`src/rtl/tdc_lock_pkg.sv`:
```
// Shared types for the TDC link lock controller: state encoding, error-counter
// width and the wrap-safe error delta used by the window monitor.
package tdc_lock_pkg;

    localparam int ERR_W = 36;

    typedef enum logic [2:0] {
        ST_IDLE      = 3'd0,
        ST_RESET     = 3'd1,
        ST_WAIT_LOCK = 3'd2,
        ST_LOCKED    = 3'd3,
        ST_FAIL      = 3'd4
    } lock_state_e;

    typedef logic [ERR_W-1:0] err_cnt_t;

    // Per-lane differences wrap modulo 2^ERR_W; the sum keeps its carry.
    function automatic logic [ERR_W:0] err_delta(input err_cnt_t cur1, input err_cnt_t snap1,
                                                 input err_cnt_t cur0, input err_cnt_t snap0);
        err_cnt_t d1;
        err_cnt_t d0;
        d1 = cur1 - snap1;
        d0 = cur0 - snap0;
        return {1'b0, d1} + {1'b0, d0};
    endfunction

endpackage

```
`src/rtl/lock_err_window.sv`:
```
// Error-rate window for LOCKED: snapshots both error counters, counts a
// 2^WIN_LOG2-cycle window and flags when the window's error delta exceeds err_th.
module lock_err_window
    import tdc_lock_pkg::*;
#(
    parameter int WIN_LOG2 = 16
) (
    input  logic            clk,
    input  logic            rst,
    input  logic            load,
    input  logic            active,
    input  err_cnt_t        cur1,
    input  err_cnt_t        cur0,
    input  logic [15:0]     err_th,
    output logic            win_end,
    output logic            err_exceed
);

    logic [WIN_LOG2-1:0] win_cnt;
    err_cnt_t            snap1;
    err_cnt_t            snap0;
    logic [ERR_W:0]      delta;

    assign delta      = err_delta(cur1, snap1, cur0, snap0);
    assign win_end    = active && (win_cnt == '1);
    assign err_exceed = win_end && (delta > (ERR_W+1)'(err_th));

    // The window counter wraps naturally, so each window end also starts the next one.
    always_ff @(posedge clk) begin
        if (!rst) begin
            win_cnt <= '0;
            snap1   <= '0;
            snap0   <= '0;
        end else if (load) begin
            win_cnt <= '0;
            snap1   <= cur1;
            snap0   <= cur0;
        end else if (active) begin
            win_cnt <= win_cnt + 1'b1;
            if (win_end) begin
                snap1 <= cur1;
                snap0 <= cur0;
            end
        end
    end

endmodule

```
`src/rtl/tdc_link_lock_ctrl.sv`:
```
// Link bring-up controller for the TDC phase selector: reset, wait for lock,
// monitor errors, relock or fail. LOCK_CTRL_K28_ALT_EN alternates the comma on retries.
module tdc_link_lock_ctrl
    import tdc_lock_pkg::*;
#(
    parameter int RST_CYCLES = 16,
    parameter int WIN_LOG2   = 16
) (
    input  logic              clk,
    input  logic              rst,
    input  logic              start,
    input  logic              cfg_k28_1,
    input  logic [3:0]        max_retries,
    input  logic [23:0]       lock_timeout,
    input  logic [15:0]       err_th,
    input  logic              locked_dline1,
    input  logic              locked_dline0,
    input  logic [ERR_W-1:0]  total_error_bit_dline1,
    input  logic [ERR_W-1:0]  total_error_bit_dline0,
    output logic              ps_rst,
    output logic              enable_K28_1,
    output logic              link_up,
    output logic              link_fail,
    output logic [2:0]        state,
    output logic [3:0]        retry_count,
    output logic [15:0]       relock_count
);

    localparam int RC_W = (RST_CYCLES > 1) ? $clog2(RST_CYCLES) : 1;

    lock_state_e state_q, nxt;
    logic [RC_W-1:0] rst_cnt;
    logic [23:0]     wait_cnt;
    logic [3:0]      nxt_retry;
    logic [15:0]     nxt_relock;
    logic            nxt_k28;
    logic            ld_snap;
    logic            win_end;
    logic            err_exceed;
    logic            both_locked;

    assign both_locked = locked_dline1 && locked_dline0;
    assign state       = state_q;

    lock_err_window #(.WIN_LOG2(WIN_LOG2)) u_win (
        .clk        (clk),
        .rst        (rst),
        .load       (ld_snap),
        .active     (state_q == ST_LOCKED),
        .cur1       (total_error_bit_dline1),
        .cur0       (total_error_bit_dline0),
        .err_th     (err_th),
        .win_end    (win_end),
        .err_exceed (err_exceed)
    );

    always_comb begin
        nxt        = state_q;
        nxt_retry  = retry_count;
        nxt_relock = relock_count;
        nxt_k28    = enable_K28_1;
        ld_snap    = 1'b0;
        unique case (state_q)
            ST_IDLE, ST_FAIL: begin
                if (start) begin
                    nxt       = ST_RESET;
                    nxt_retry = '0;
                    nxt_k28   = cfg_k28_1;
                end
            end
            ST_RESET: begin
                if (rst_cnt == RC_W'(RST_CYCLES - 1))
                    nxt = ST_WAIT_LOCK;
            end
            ST_WAIT_LOCK: begin
                // wait_cnt is 0 in the first WAIT_LOCK cycle; lock beats a same-cycle timeout.
                if (both_locked) begin
                    nxt     = ST_LOCKED;
                    ld_snap = 1'b1;
                end else if (wait_cnt == lock_timeout) begin
                    if (retry_count == max_retries) begin
                        nxt = ST_FAIL;
                    end else begin
                        nxt       = ST_RESET;
                        nxt_retry = retry_count + 4'd1;
`ifdef LOCK_CTRL_K28_ALT_EN
                        nxt_k28   = ~enable_K28_1;
`endif
                    end
                end
            end
            ST_LOCKED: begin
                if (!both_locked || err_exceed) begin
                    nxt        = ST_RESET;
                    nxt_retry  = '0;
                    nxt_relock = (relock_count == 16'hFFFF) ? relock_count : relock_count + 16'd1;
                end
            end
            default: nxt = ST_IDLE;
        endcase
    end

    always_ff @(posedge clk) begin
        if (!rst) begin
            state_q      <= ST_IDLE;
            ps_rst       <= 1'b1;
            enable_K28_1 <= 1'b0;
            link_up      <= 1'b0;
            link_fail    <= 1'b0;
            retry_count  <= '0;
            relock_count <= '0;
            rst_cnt      <= '0;
            wait_cnt     <= '0;
        end else begin
            state_q      <= nxt;
            ps_rst       <= (nxt != ST_WAIT_LOCK) && (nxt != ST_LOCKED);
            enable_K28_1 <= nxt_k28;
            link_up      <= (nxt == ST_LOCKED);
            link_fail    <= (nxt == ST_FAIL);
            retry_count  <= nxt_retry;
            relock_count <= nxt_relock;
            rst_cnt      <= (state_q == ST_RESET && nxt == ST_RESET) ? rst_cnt + RC_W'(1) : '0;
            wait_cnt     <= (state_q == ST_WAIT_LOCK && nxt == ST_WAIT_LOCK) ? wait_cnt + 24'd1 : '0;
        end
    end

endmodule
```
`config.mk`:
```
export PLATFORM = asap7
export DESIGN_NAME = tdc_link_lock_ctrl
export DESIGN_NICKNAME = d
export VERILOG_FILES = /design/src/rtl/tdc_lock_pkg.sv /design/src/rtl/lock_err_window.sv /design/src/rtl/tdc_link_lock_ctrl.sv
export SDC_FILE = /design/constraint.sdc
export NUM_CORES = 1
export LEC_CHECK = 0
export BUFFER_PORTS_ARGS = -buffer_cell BUFx2_ASAP7_75t_R
export CORE_UTILIZATION = 60
export CORNER = TC
export DETAILED_ROUTE_END_ITERATION = 10
export PLACE_DENSITY = 0.82
export SLEW_MARGIN = 20
export SYNTH_ARGS = -nofsm -noshare
export SYNTH_HDL_FRONTEND = slang
export SYNTH_SLANG_ARGS = --single-unit
```
`constraint.sdc`:
```
# times in ps, capacitances in fF
create_clock -name clk -period 1910 [get_ports clk]
set_clock_uncertainty 15 [all_clocks]
set_input_delay 191 -clock clk [delete_from_list [all_inputs] [get_ports clk]]
set_output_delay 191 -clock clk [all_outputs]
set_load 2 [all_outputs]
```
==> results by group, run 1 <==
Clock network
  • CTS Buf Count: 17
  • Clk root buf: BUFx4
  • Hold-fix buffers, CTS: 0
  • Clock buffer depth: 2
  • Clock Sink Count: 142
  • Post_cts resized: 0
  • Clk Latency, worst-skew pair: 98 ps
  • Worst-path clk slew: 16 ps
  • CTS tree: built
  • Post-CTS Setup Inserts: 0
  • H-tree Lvls: 4

Job
  • Max-cap violation count: 0

Worst setup path
  • Slowest CP cell: OA21x2
  • CP required: 1969 ps
  • Most common cell type on the critical path: AO21x1
  • WP buf/inv: 1
  • Crit path DAT: 967 ps
  • Crit path cell chain: BUFx2 > NOR2x1 > FAx1 > MAJx2 > AOI211x1 > OR3x1 > AO21x1 > AO21x1 > NAND2x1 > XNOR2x2 > OR4x1 > OA221x2 > NAND2x1 > XNOR2x2 > OR4x1 > OR5x1 > OR5x1 > OA31x2 > OA21x2 > AO21x1 > AOI21x1
  • Worst path max stage delay: 73 ps
  • Worst setup SP type: primary input
  • Crit Path Class: primary input to flip-flop
  • CP endpoint kind: flip-flop
  • Crit path max fanout: 31
  • Top delay family on crit path: compound AO/OA/AOI/OAI gates

Yosys
  • Share of the synthesized area in the top cell type: 16.90%
  • Asr flop ratio synth: 0%
  • Cells after Synth: 2,008
  • Compound-Gate Fraction of Synth Area: 29.70%
  • Ys flop type: DFFHQNx1
  • Register area share after synthesis: 16.90%
  • Synth warn: 1
  • Largest area contributor in the netlist: DFFHQNx1
  • Register bit count reported by yosys: 142
  • Simple-gate share of the synthesized area: 31.79%
  • Area contributors post-synth: DFFHQNx1, XOR2x2, OA211x2
  • Cell Area, Synth: 245.0 µm²
  • Syn avg cell area: 0.1220 µm²
  • Largest family of logic cells by synthesized area: simple AND/OR/NAND/NOR gates
  • Share of synthesized cell area in full adder, half adder and majority cells: 3.225%
  • Xor and xnor area share after synthesis: 14.93%
  • Mapped Nets: 2,134
  • Count of different cell masters after synthesis: 44

STA
  • Final Cycle Share: 47.51%
  • Setup violations, final: 0
  • Worst slew margin: 28.25%
  • Unrepaired setup endpoints after global routing: no
  • Slew @ Worst Pin: 229.6 ps
  • Final hold violations: 0
  • TNS Setup: 0 ps
  • Post-route minimum period: 907.4 ps
  • Fmax: 1102 MHz
  • Pins Over Slew Limit: 0

Finish
  • Layout cell share with drive strength beyond 1: 45.01%
  • # diodes: 0
  • Filler cell count: 2,158
  • Non-filler cells, final: 2,281
  • Area of the multi-input gates: 195.2 µm²
  • Fin nets: 2,246
  • Area delta synth->final: 7.063%
  • Seq. cell area: 41.41 µm²

GRT
  • Largest net degree at the start of global routing: 145
  • Grt peak-use layer: M2
  • First-pass GRT wire length: 8.439 mm
  • M2 Resource Use GR: 29.41%
  • M3 GRT Util: 26.71%
  • M4 Use GR: 3.645%
  • Vias in the first global route: 17,771
  • Total GRT Usage: 13.03%
  • Global route total overflow: 0

Power and ir drop
  • Tot Pwr: 0.0003073 W
  • Leak: 221.9 nW
  • Max rail drop VDD: 0.5910 mV
  • Pwr Density: 1171 nW/µm²

Floorplanning
  • Die height: 22.21 µm
  • DIE AREA: 493.2 µm²
  • I/O Pins: 149
  • Die X: 22.21 µm
  • Rows: 74
  • Initial Utilization: 60.89%
  • Core ar.: 402.4 µm²

Drt
  • # DRC: 0
  • DRT iter0 DRCs: 465
  • DRT Wirelength: 5.331 mm
  • Post-route ant nets: 0
  • WL per Instance: 2.337 µm
  • Vias per inst: 8.648
  • DR vias: 19,725
  • Pre-antenna DRT Iters: 4

Status
  • Status: complete, no violations

Min path
  • HP Class: flip-flop to flip-flop

Placement
  • Final HPWL DP: 4.265 mm
  • Global placer's final weighted congestion: 0.6293
  • IO buf count: 148
  • Placed cells: 2,248
-- cell type report --
class                      count  area share [%]
clock inverter                 8          0.3724
multi-input combinational   1718           74.40
inverter                      90           1.501
timing repair buffer         151           4.391
tap                          148           1.645
sequential                   142           15.78
clock buffer                  24           1.912
-- final timing paths --
kind / depth (start not counted) / end / slack [ps] / from
setup / recovery: 21 / relock_count[4] / 1003 / total_error_bit_dline0[0]
hold / removal: 2 / u_win.win_cnt[14] / 51 / u_win.win_cnt[14]
setup reg to reg: 20 / relock_count[4] / 1052 / u_win.snap0[0]
hold reg to reg: 2 / u_win.win_cnt[14] / 51 / u_win.win_cnt[14]
-- cells in the mapped netlist (2+ instances only) --
| cell | count |
|---|---|
| AND2x2 | 127 |
| AND3x1 | 123 |
| AND4x1 | 69 |
| AND5x1 | 9 |
| AO211x2 | 19 |
| AO21x1 | 116 |
| AO221x1 | 30 |
| AO22x1 | 17 |
| AO31x2 | 2 |
| AO32x1 | 12 |
| AOI211x1 | 17 |
| AOI21x1 | 59 |
| AOI221x1 | 7 |
| AOI22x1 | 5 |
| BUFx2 | 52 |
| BUFx4f | 3 |
| BUFx6f | 2 |
| DFFHQNx1 | 142 |
| FAx1 | 4 |
| INVx1 | 90 |
| MAJx2 | 54 |
| NAND2x1 | 192 |
| NAND3x1 | 19 |
| NOR2x1 | 58 |
| NOR3x1 | 24 |
| OA211x2 | 169 |
| OA21x2 | 78 |
| OA221x2 | 5 |
| OA222x2 | 4 |
| OA22x2 | 6 |
| OA31x2 | 6 |
| OAI21x1 | 44 |
| OAI22x1 | 3 |
| OR2x2 | 77 |
| OR3x1 | 81 |
| OR4x1 | 41 |
| OR5x1 | 10 |
| XNOR2x2 | 103 |
| XOR2x2 | 124 |
-- per-layer routing --
metal | wire length [µm] | vias up
M1 | - | 7653
M2 | 1964 | 10773
M3 | 2678 | 1143
M4 | 520 | 154
M5 | 168 | 2
M6 | 0 | 0
M7 | 0 | -
-- worst register-to-register path, stage delays in order, from the launching register on --
cell and delay, ps:
DFFHQNx1 68, NOR2x1 22, FAx1 35, MAJx2 35, AOI211x1 53, OR3x1 61, AO21x1 36, AO21x1 29
NAND2x1 23, XNOR2x2 41, OR4x1 41, OA221x2 38, NAND2x1 19, XNOR2x2 37, OR4x1 36, OR5x1 39
OR5x1 46, OA31x2 32, OA21x2 74, AO21x1 50, AOI21x1 12
-- cells in the final DEF (no fill, tap or decap), types with 24 or more instances in the layout --
cell and n:
AO221x1 30, AND4x1 69, AOI21x1 59, AND2x2 127
INVx1 90, NOR2x1 58, OR4x1 41, AO21x1 116
OA21x2 78, XOR2x2 124, BUFx2 151, OR3x1 81
XNOR2x2 103, AND3x1 123, NOR3x1 24, MAJx2 54
DFFHQNx1 142, NAND2x1 192, OR2x2 77, OAI21x1 44
OA211x2 169
-- power breakdown --
| part | total [W] | switching (W) | internal [W] | leakage, nW |
|---|---|---|---|---|
| Clock | 0.0000969 | 0.0000397 | 0.0000572 | 8.46 |
| Sequential | 0.0000885 | 0.000000143 | 0.0000883 | 31.0 |
| Combinational | 0.000122 | 0.0000619 | 0.0000598 | 182 |
-- state kept, by name (all words and copies together) (netlist names), 2 cells and up --
signal / cells
retry_count: 4
u_win.win_cnt: 16
wait_cnt: 24
rst_cnt: 4
state: 2
relock_count: 16
u_win.snap1: 36
u_win.snap0: 36
-- stage by stage --
step           cell area (µm²)  setup slack, ps  utilization, %  hold WS [ps]
2_1_floorplan            245.0             1014               -         48.50
3_3_place_gp             255.9            931.6           63.59         49.81
3_5_place_dp             255.9            918.2           63.59         50.71
4_1_cts                  261.9             1012           65.08         50.91
5_1_grt                  262.3            988.9           65.19         53.35
6_report                 262.3             1003           65.19         51.12
-- kinds of logic after synthesis --
logic type / count (synthesis)
compound gates: 602
xor+xnor: 228
fa+ha+maj: 58
buf+inv: 148
flops: 142
simple gates: 830
(Power assumes the default switching activity.)
==> inputs of run 2 (changes only) <==
--- a/config.mk
+++ b/config.mk
@@ -5,11 +5,12 @@
 export SDC_FILE = /design/constraint.sdc
 export NUM_CORES = 1
 export LEC_CHECK = 0
+export ABC_AREA = 1
 export BUFFER_PORTS_ARGS = -buffer_cell BUFx2_ASAP7_75t_R
 export CORE_UTILIZATION = 60
 export CORNER = TC
 export DETAILED_ROUTE_END_ITERATION = 10
-export PLACE_DENSITY = 0.82
+export PLACE_DENSITY = 0.81
 export SLEW_MARGIN = 20
 export SYNTH_ARGS = -nofsm -noshare
 export SYNTH_HDL_FRONTEND = slang
==> constraint.sdc (replaced) <==
# times in ps, capacitances in fF
create_clock -name clk -period 860 [get_ports clk]
set_clock_uncertainty 15 [all_clocks]
set_input_delay 86 -clock clk [delete_from_list [all_inputs] [get_ports clk]]
set_output_delay 86 -clock clk [all_outputs]
set_load 2 [all_outputs]
==> results by group, run 2 <==
STA
  • Final Cycle Share: 89.60%
  • Setup violations, final: 0
  • Final hold violations: 0
  • Fmax: 1298 MHz
  • Pins Over Slew Limit: 0
  • WHS: 7.523 ps
  • Unrepaired setup endpoints after global routing: no
  • Slew @ Worst Pin: 263.0 ps
  • Worst slew margin: 17.80%
  • Post-route minimum period: 770.6 ps
  • TNS Setup: 0 ps

Clock network
  • H-tree Lvls: 4
  • Worst-path clk slew: 19 ps
  • Clk root buf: BUFx4
  • Clk Latency, worst-skew pair: 99 ps
  • Clock buffer depth: 2
  • Clock Sink Count: 142
  • Post_cts resized: 0
  • CTS Buf Count: 17
  • CTS tree: built

Worst setup path
  • R2r startpoint: u_win.snap1[0]
  • Crit path capture: relock_count[5]
  • R2R Setup Slk: 89 ps
  • Crit path max fanout: 17
  • Worst path max stage delay: 78 ps
  • Most common cell type on the critical path: OAI21x1
  • Slowest CP cell: DFFHQNx1
  • Worst setup SP type: flip-flop
  • Crit Path Class: flip-flop to flip-flop
  • Cells on worst reg2reg path: 27
  • WP depth: 27
  • CP endpoint kind: flip-flop
  • Top delay family on crit path: compound AO/OA/AOI/OAI gates
  • Crit path from: u_win.snap1[0]
  • R2r endpoint: relock_count[5]
  • CP required: 924 ps
  • Crit path DAT: 835 ps
  • WP buf/inv: 3

GRT
  • First-pass GRT wire length: 8.771 mm
  • Global route total overflow: 0
  • Vias in the first global route: 18,373
  • Largest net degree at the start of global routing: 82
  • Total GRT Usage: 12.81%

Drt
  • Vias per inst: 7.228
  • # DRC: 0
  • Post-route ant nets: 0
  • WL per Instance: 2.072 µm
  • DR vias: 18,994
  • Pre-antenna DRT Iters: 4
  • DRT iter0 DRCs: 260
  • DRT Wirelength: 5.444 mm

Yosys
  • Synth warn: 1
  • Share of the synthesized area in the top cell type: 15.91%
  • Register area share after synthesis: 15.91%
  • Mapped Nets: 2,464
  • Asr flop ratio synth: 0%
  • Post-synth top cells: NAND2x1, INVx1, NOR2x1
  • Cell Area, Synth: 260.3 µm²
  • Ys flop type: DFFHQNx1
  • Register bit count reported by yosys: 142
  • Most common cell in the netlist: NAND2x1
  • Cells after Synth: 2,338
  • Largest area contributor in the netlist: DFFHQNx1
  • Count of different cell masters after synthesis: 39
  • Syn avg cell area: 0.1113 µm²
  • Area contributors post-synth: DFFHQNx1, NAND2x1, XOR2x2

Floorplanning
  • Initial Utilization: 61.00%
  • Die X: 22.83 µm
  • Core ar.: 426.6 µm²
  • Die height: 22.83 µm
  • Rows: 76
  • DIE AREA: 521.0 µm²
  • I/O Pins: 149

Finish
  • Seq. cell area: 41.41 µm²
  • Area delta synth->final: 7.535%
  • # diodes: 0
  • Fin util: 65.60%
  • Layout cell share with drive strength beyond 1: 28.76%
  • Filler cell count: 2,303
  • Area of the multi-input gates: 199.7 µm²
  • Most frequent cells in the layout: NAND2x1, INVx1, NOR2x1
  • Fin nets: 2,589
  • Non-filler cells, final: 2,628
  • Leading registers by flop count: u_win.snap0: 36 flops, u_win.snap1: 36 flops, wait_cnt: 24 flops
  • Most common cell after layout, fill and taps aside: NAND2x1

Placement
  • IO buf count: 148
  • Final HPWL DP: 4.659 mm
  • Global placer's final weighted congestion: 0.6539
  • Placed cells: 2,593

Power and ir drop
  • Pwr Density: 2826 nW/µm²
  • Max rail drop VDD: 1.300 mV
  • Leak: 218.9 nW

Min path
  • HP Class: primary input to flip-flop
  • Hold Crit Start: total_error_bit_dline1[15]

Status
  • Status: complete, no violations

Job
  • Max-cap violation count: 0
## run 2: cell types whose count changed after synthesis, moves of 64 or more
cell	change
NAND2x1	+224
NOR2x1	+221
INVx1	+218
OAI21x1	+160
AOI21x1	+142
OA211x2	-98
OR2x2	-68
AND4x1	-65
OR3x1	-64
## run 2: cells by family after synthesis
| family | count (synthesis) | share of synthesized area (%) |
|---|---|---|
| compound gates | 573 | 24.97 |
| xor+xnor | 260 | 16.04 |
| simple gates | 973 | 34.90 |
| flops | 142 | 15.91 |
| fa+ha+maj | 14 | 0.8179 |
| buf+inv | 376 | 7.356 |
## run 2: worst min-delay path by stage
stage / endpoint / slack, ps / cells past startpoint
5_1_grt: u_win.snap0[3] / 0.2 / 2
3_3_place_gp: relock_count[4] / 38 / 1
6_report: u_win.snap1[15] / 8 / 2
3_5_place_dp: relock_count[4] / 39 / 1
2_1_floorplan: relock_count[4] / 36 / 1
4_1_cts: enable_K28_1 / 0.1 / 2
## run 2: area by class of cell
class                   instances  share of cell area, %
well taps                     152                  1.584
clock buffers                  19                  1.516
inverters                     326                  5.204
clock inverters                13                  1.412
repair buffers                156                  4.131
flip-flops and latches        142                  14.80
multi-input cells            1820                  71.36
## run 2: stage by stage
| step | power [W] | instance area, µm² | setup WS, ps |
|---|---|---|---|
| after detailed placement | 0.0005713 | 271.5 | 77.14 |
| after floorplan | 0.0005226 | 260.3 | 143.1 |
| after global routing | 0.0008164 | 279.9 | 67.35 |
| after global placement | 0.0005670 | 271.5 | 92.18 |
| after CTS | 0.0007924 | 279.6 | 108.0 |
| final | 0.0007909 | 279.9 | 89.42 |
## run 2: report_power, final
group / internal [W] / switching [W] / leakage (nW)
clock: 0.000119 / 0.000106 / 8.87
sequential: 0.000195 / 0.000000331 / 31.0
combinational: 0.000143 / 0.000227 / 179
## run 2: worst register-to-register path, delay by kind of cell, from the launching register on
family / cells / stage delay (ps)
AO/OA/AOI/OAI: 10 / 255
XOR/XNOR: 2 / 72
adder cells (fa/ha/maj): 1 / 34
buffers and inverters: 3 / 83
flip-flops: 1 / 78
AND/OR/NAND/NOR: 11 / 210
## run 2: metal layers
metal | wire (µm) | up-vias | global-route usage (%)
M1 | - | 7711 | -
M2 | 1957 | 10208 | 27.21
M3 | 2733 | 915 | 26.68
M4 | 541 | 150 | 4.485
M5 | 190 | 8 | 3.515
M6 | 12 | 2 | 0.1534
M7 | 9 | - | 0.1816
## run 2: what timing repair did
item | 4_1_cts | 5_1_grt
hold buffers | 0 | 3
hold endpoints to repair | 0 | 3
setup buffers | 0 | 0
==> inputs of run 3 (changes only) <==
--- a/config.mk
+++ b/config.mk
@@ -7,10 +7,10 @@
 export LEC_CHECK = 0
 export ABC_AREA = 1
 export BUFFER_PORTS_ARGS = -buffer_cell BUFx2_ASAP7_75t_R
-export CORE_UTILIZATION = 60
+export CORE_UTILIZATION = 40
 export CORNER = TC
 export DETAILED_ROUTE_END_ITERATION = 10
-export PLACE_DENSITY = 0.81
+export PLACE_DENSITY = 0.59
 export SLEW_MARGIN = 20
 export SYNTH_ARGS = -nofsm -noshare
 export SYNTH_HDL_FRONTEND = slang
==> results by group, run 3 (synthesis gave the netlist of run 2 again) <==
Status
  • Status: complete, no violations

Finish
  • Area delta synth->final: 8.549%
  • Area of the multi-input gates: 199.7 µm²
  • Most frequent cells in the layout: NAND2x1, INVx1, NOR2x1
  • Most common cell after layout, fill and taps aside: NAND2x1
  • Seq. cell area: 41.41 µm²
  • Layout cell share with drive strength beyond 1: 28.70%
  • # diodes: 0
  • Filler cell count: 3,406
  • Non-filler cells, final: 2,710
  • Fin nets: 2,587
  • Leading registers by flop count: u_win.snap0: 36 flops, u_win.snap1: 36 flops, wait_cnt: 24 flops

STA
  • TNS Setup: 0 ps
  • Final Cycle Share: 87.69%
  • Unrepaired setup endpoints after global routing: no
  • PnR worst setup slack: 105.9 ps
  • Worst slew margin: 42.38%
  • Slew @ Worst Pin: 184.4 ps
  • Fmax: 1326 MHz
  • Final hold violations: 0
  • Pins Over Slew Limit: 0
  • Post-route minimum period: 754.2 ps
  • Setup violations, final: 0

Clock network
  • Post-CTS Setup Inserts: 0
  • Clock buffer depth: 2
  • Post_cts resized: 0
  • Clk Latency, worst-skew pair: 85 ps
  • CTS Buf Count: 17
  • Clock Sink Count: 142
  • Hold-fix buffers, CTS: 0
  • H-tree Lvls: 4
  • CTS tree: built
  • Clk root buf: BUFx8
  • Worst-path clk slew: 14 ps

Drt
  • WL per Instance: 2.126 µm
  • DRT iter0 DRCs: 199
  • Vias per inst: 6.815
  • DR vias: 18,469
  • DRT Wirelength: 5.761 mm
  • Pre-antenna DRT Iters: 4
  • # DRC: 0
  • Post-route ant nets: 0

Floorplanning
  • Die X: 27.51 µm
  • I/O Pins: 149
  • Initial Utilization: 40.32%
  • Core ar.: 645.5 µm²
  • DIE AREA: 756.6 µm²
  • Die height: 27.51 µm
  • Rows: 94

Placement
  • Final HPWL DP: 5.033 mm
  • Post-Place Worst Slack: 74.00 ps
  • Global placer's final weighted congestion: 0.5957
  • IO buf count: 148
  • Placed cells: 2,678

Power and ir drop
  • Pwr Density: 3039 nW/µm²
  • Gate power share: 43.2%
  • Clock share of power: 33.8%
  • Sequential cell fraction of total power: 23.0%
  • Switch Pwr: 0.0003344 W
  • Leak: 222.6 nW
  • Max rail drop VDD: 1.510 mV
  • Pint: 0.0005239 W
  • Net Sw Frac: 38.95%

GRT
  • First-pass GRT wire length: 8.947 mm
  • Total GRT Usage: 9.229%
  • Global route total overflow: 0
  • Vias in the first global route: 18,037
  • Largest net degree at the start of global routing: 62

Worst setup path
  • R2r endpoint: relock_count[5]
  • Cells on worst reg2reg path: 28
  • Crit path from: u_win.snap1[1]
  • R2R Setup Slk: 106 ps
  • Crit Path Class: flip-flop to flip-flop
  • CP required: 914 ps
  • R2r startpoint: u_win.snap1[1]
  • CP endpoint kind: flip-flop
  • Crit path max fanout: 17
  • Crit path DAT: 808 ps
  • Crit path capture: relock_count[5]
  • Worst setup SP type: flip-flop
  • Worst path max stage delay: 67 ps
  • Slowest CP cell: DFFHQNx1

Job
  • Max-cap violation count: 0

Min path
  • HP Class: primary input to flip-flop
## run 3: how the worst min path moves through the flow
stage	cells past startpoint	endpoint	slack, ps	startpoint
floorplan	1	relock_count[4]	36	relock_count[4]
global placement	1	relock_count[4]	39	relock_count[4]
detailed placement	1	relock_count[4]	39	relock_count[4]
CTS	2	enable_K28_1	13	cfg_k28_1
global route	2	enable_K28_1	15	cfg_k28_1
finish	2	enable_K28_1	20	cfg_k28_1
## run 3: stage by stage
step	power [W]	instance area [µm²]	util, %	hold WS, ps
6_report	0.0008586	282.5	43.76	19.54
5_1_grt	0.0008863	282.5	43.76	15.40
4_1_cts	0.0008633	282.5	43.76	12.76
3_5_place_dp	0.0005739	274.0	42.44	38.73
3_3_place_gp	0.0005712	274.0	42.44	38.58
2_1_floorplan	0.0005226	260.3	-	36.44
## run 3: routing by layer
layer / track usage (%) / wire length, µm
M2: 19.81 / 2257
M4: 2.981 / 400
M3: 19.48 / 2906
M6: 0 / 0
M5: 2.454 / 196
M7: 0 / 0
## run 3: cell type report
class	instances	area share, %
Tap cell	236	2.436
Clock inverter	9	0.5006
Inverter	326	5.156
Clock buffer	23	2.513
Timing Repair Buffer	154	4.046
Sequential cell	142	14.66
Multi-Input combinational cell	1820	70.69
## run 3: critical path: cells and delay by family (launching register included)
family	cells	cell delay, ps
AOI/OAI and AO/OA	6	141
xor gates and xnor gates	3	115
buffers and inverters	5	132
adders and majority gates	1	31
DFF	1	67
and+or+nand+nor	13	228
## run 3: power groups by stage
stage | clock [W] | combinational (W) | sequential (W)
floorplan | 0 | 0.000319 | 0.000203
global placement | 0 | 0.000368 | 0.000203
detailed placement | 0 | 0.000371 | 0.000203
CTS | 0.000294 | 0.000371 | 0.000198
global route | 0.000302 | 0.000388 | 0.000197
finish | 0.000290 | 0.000371 | 0.000198
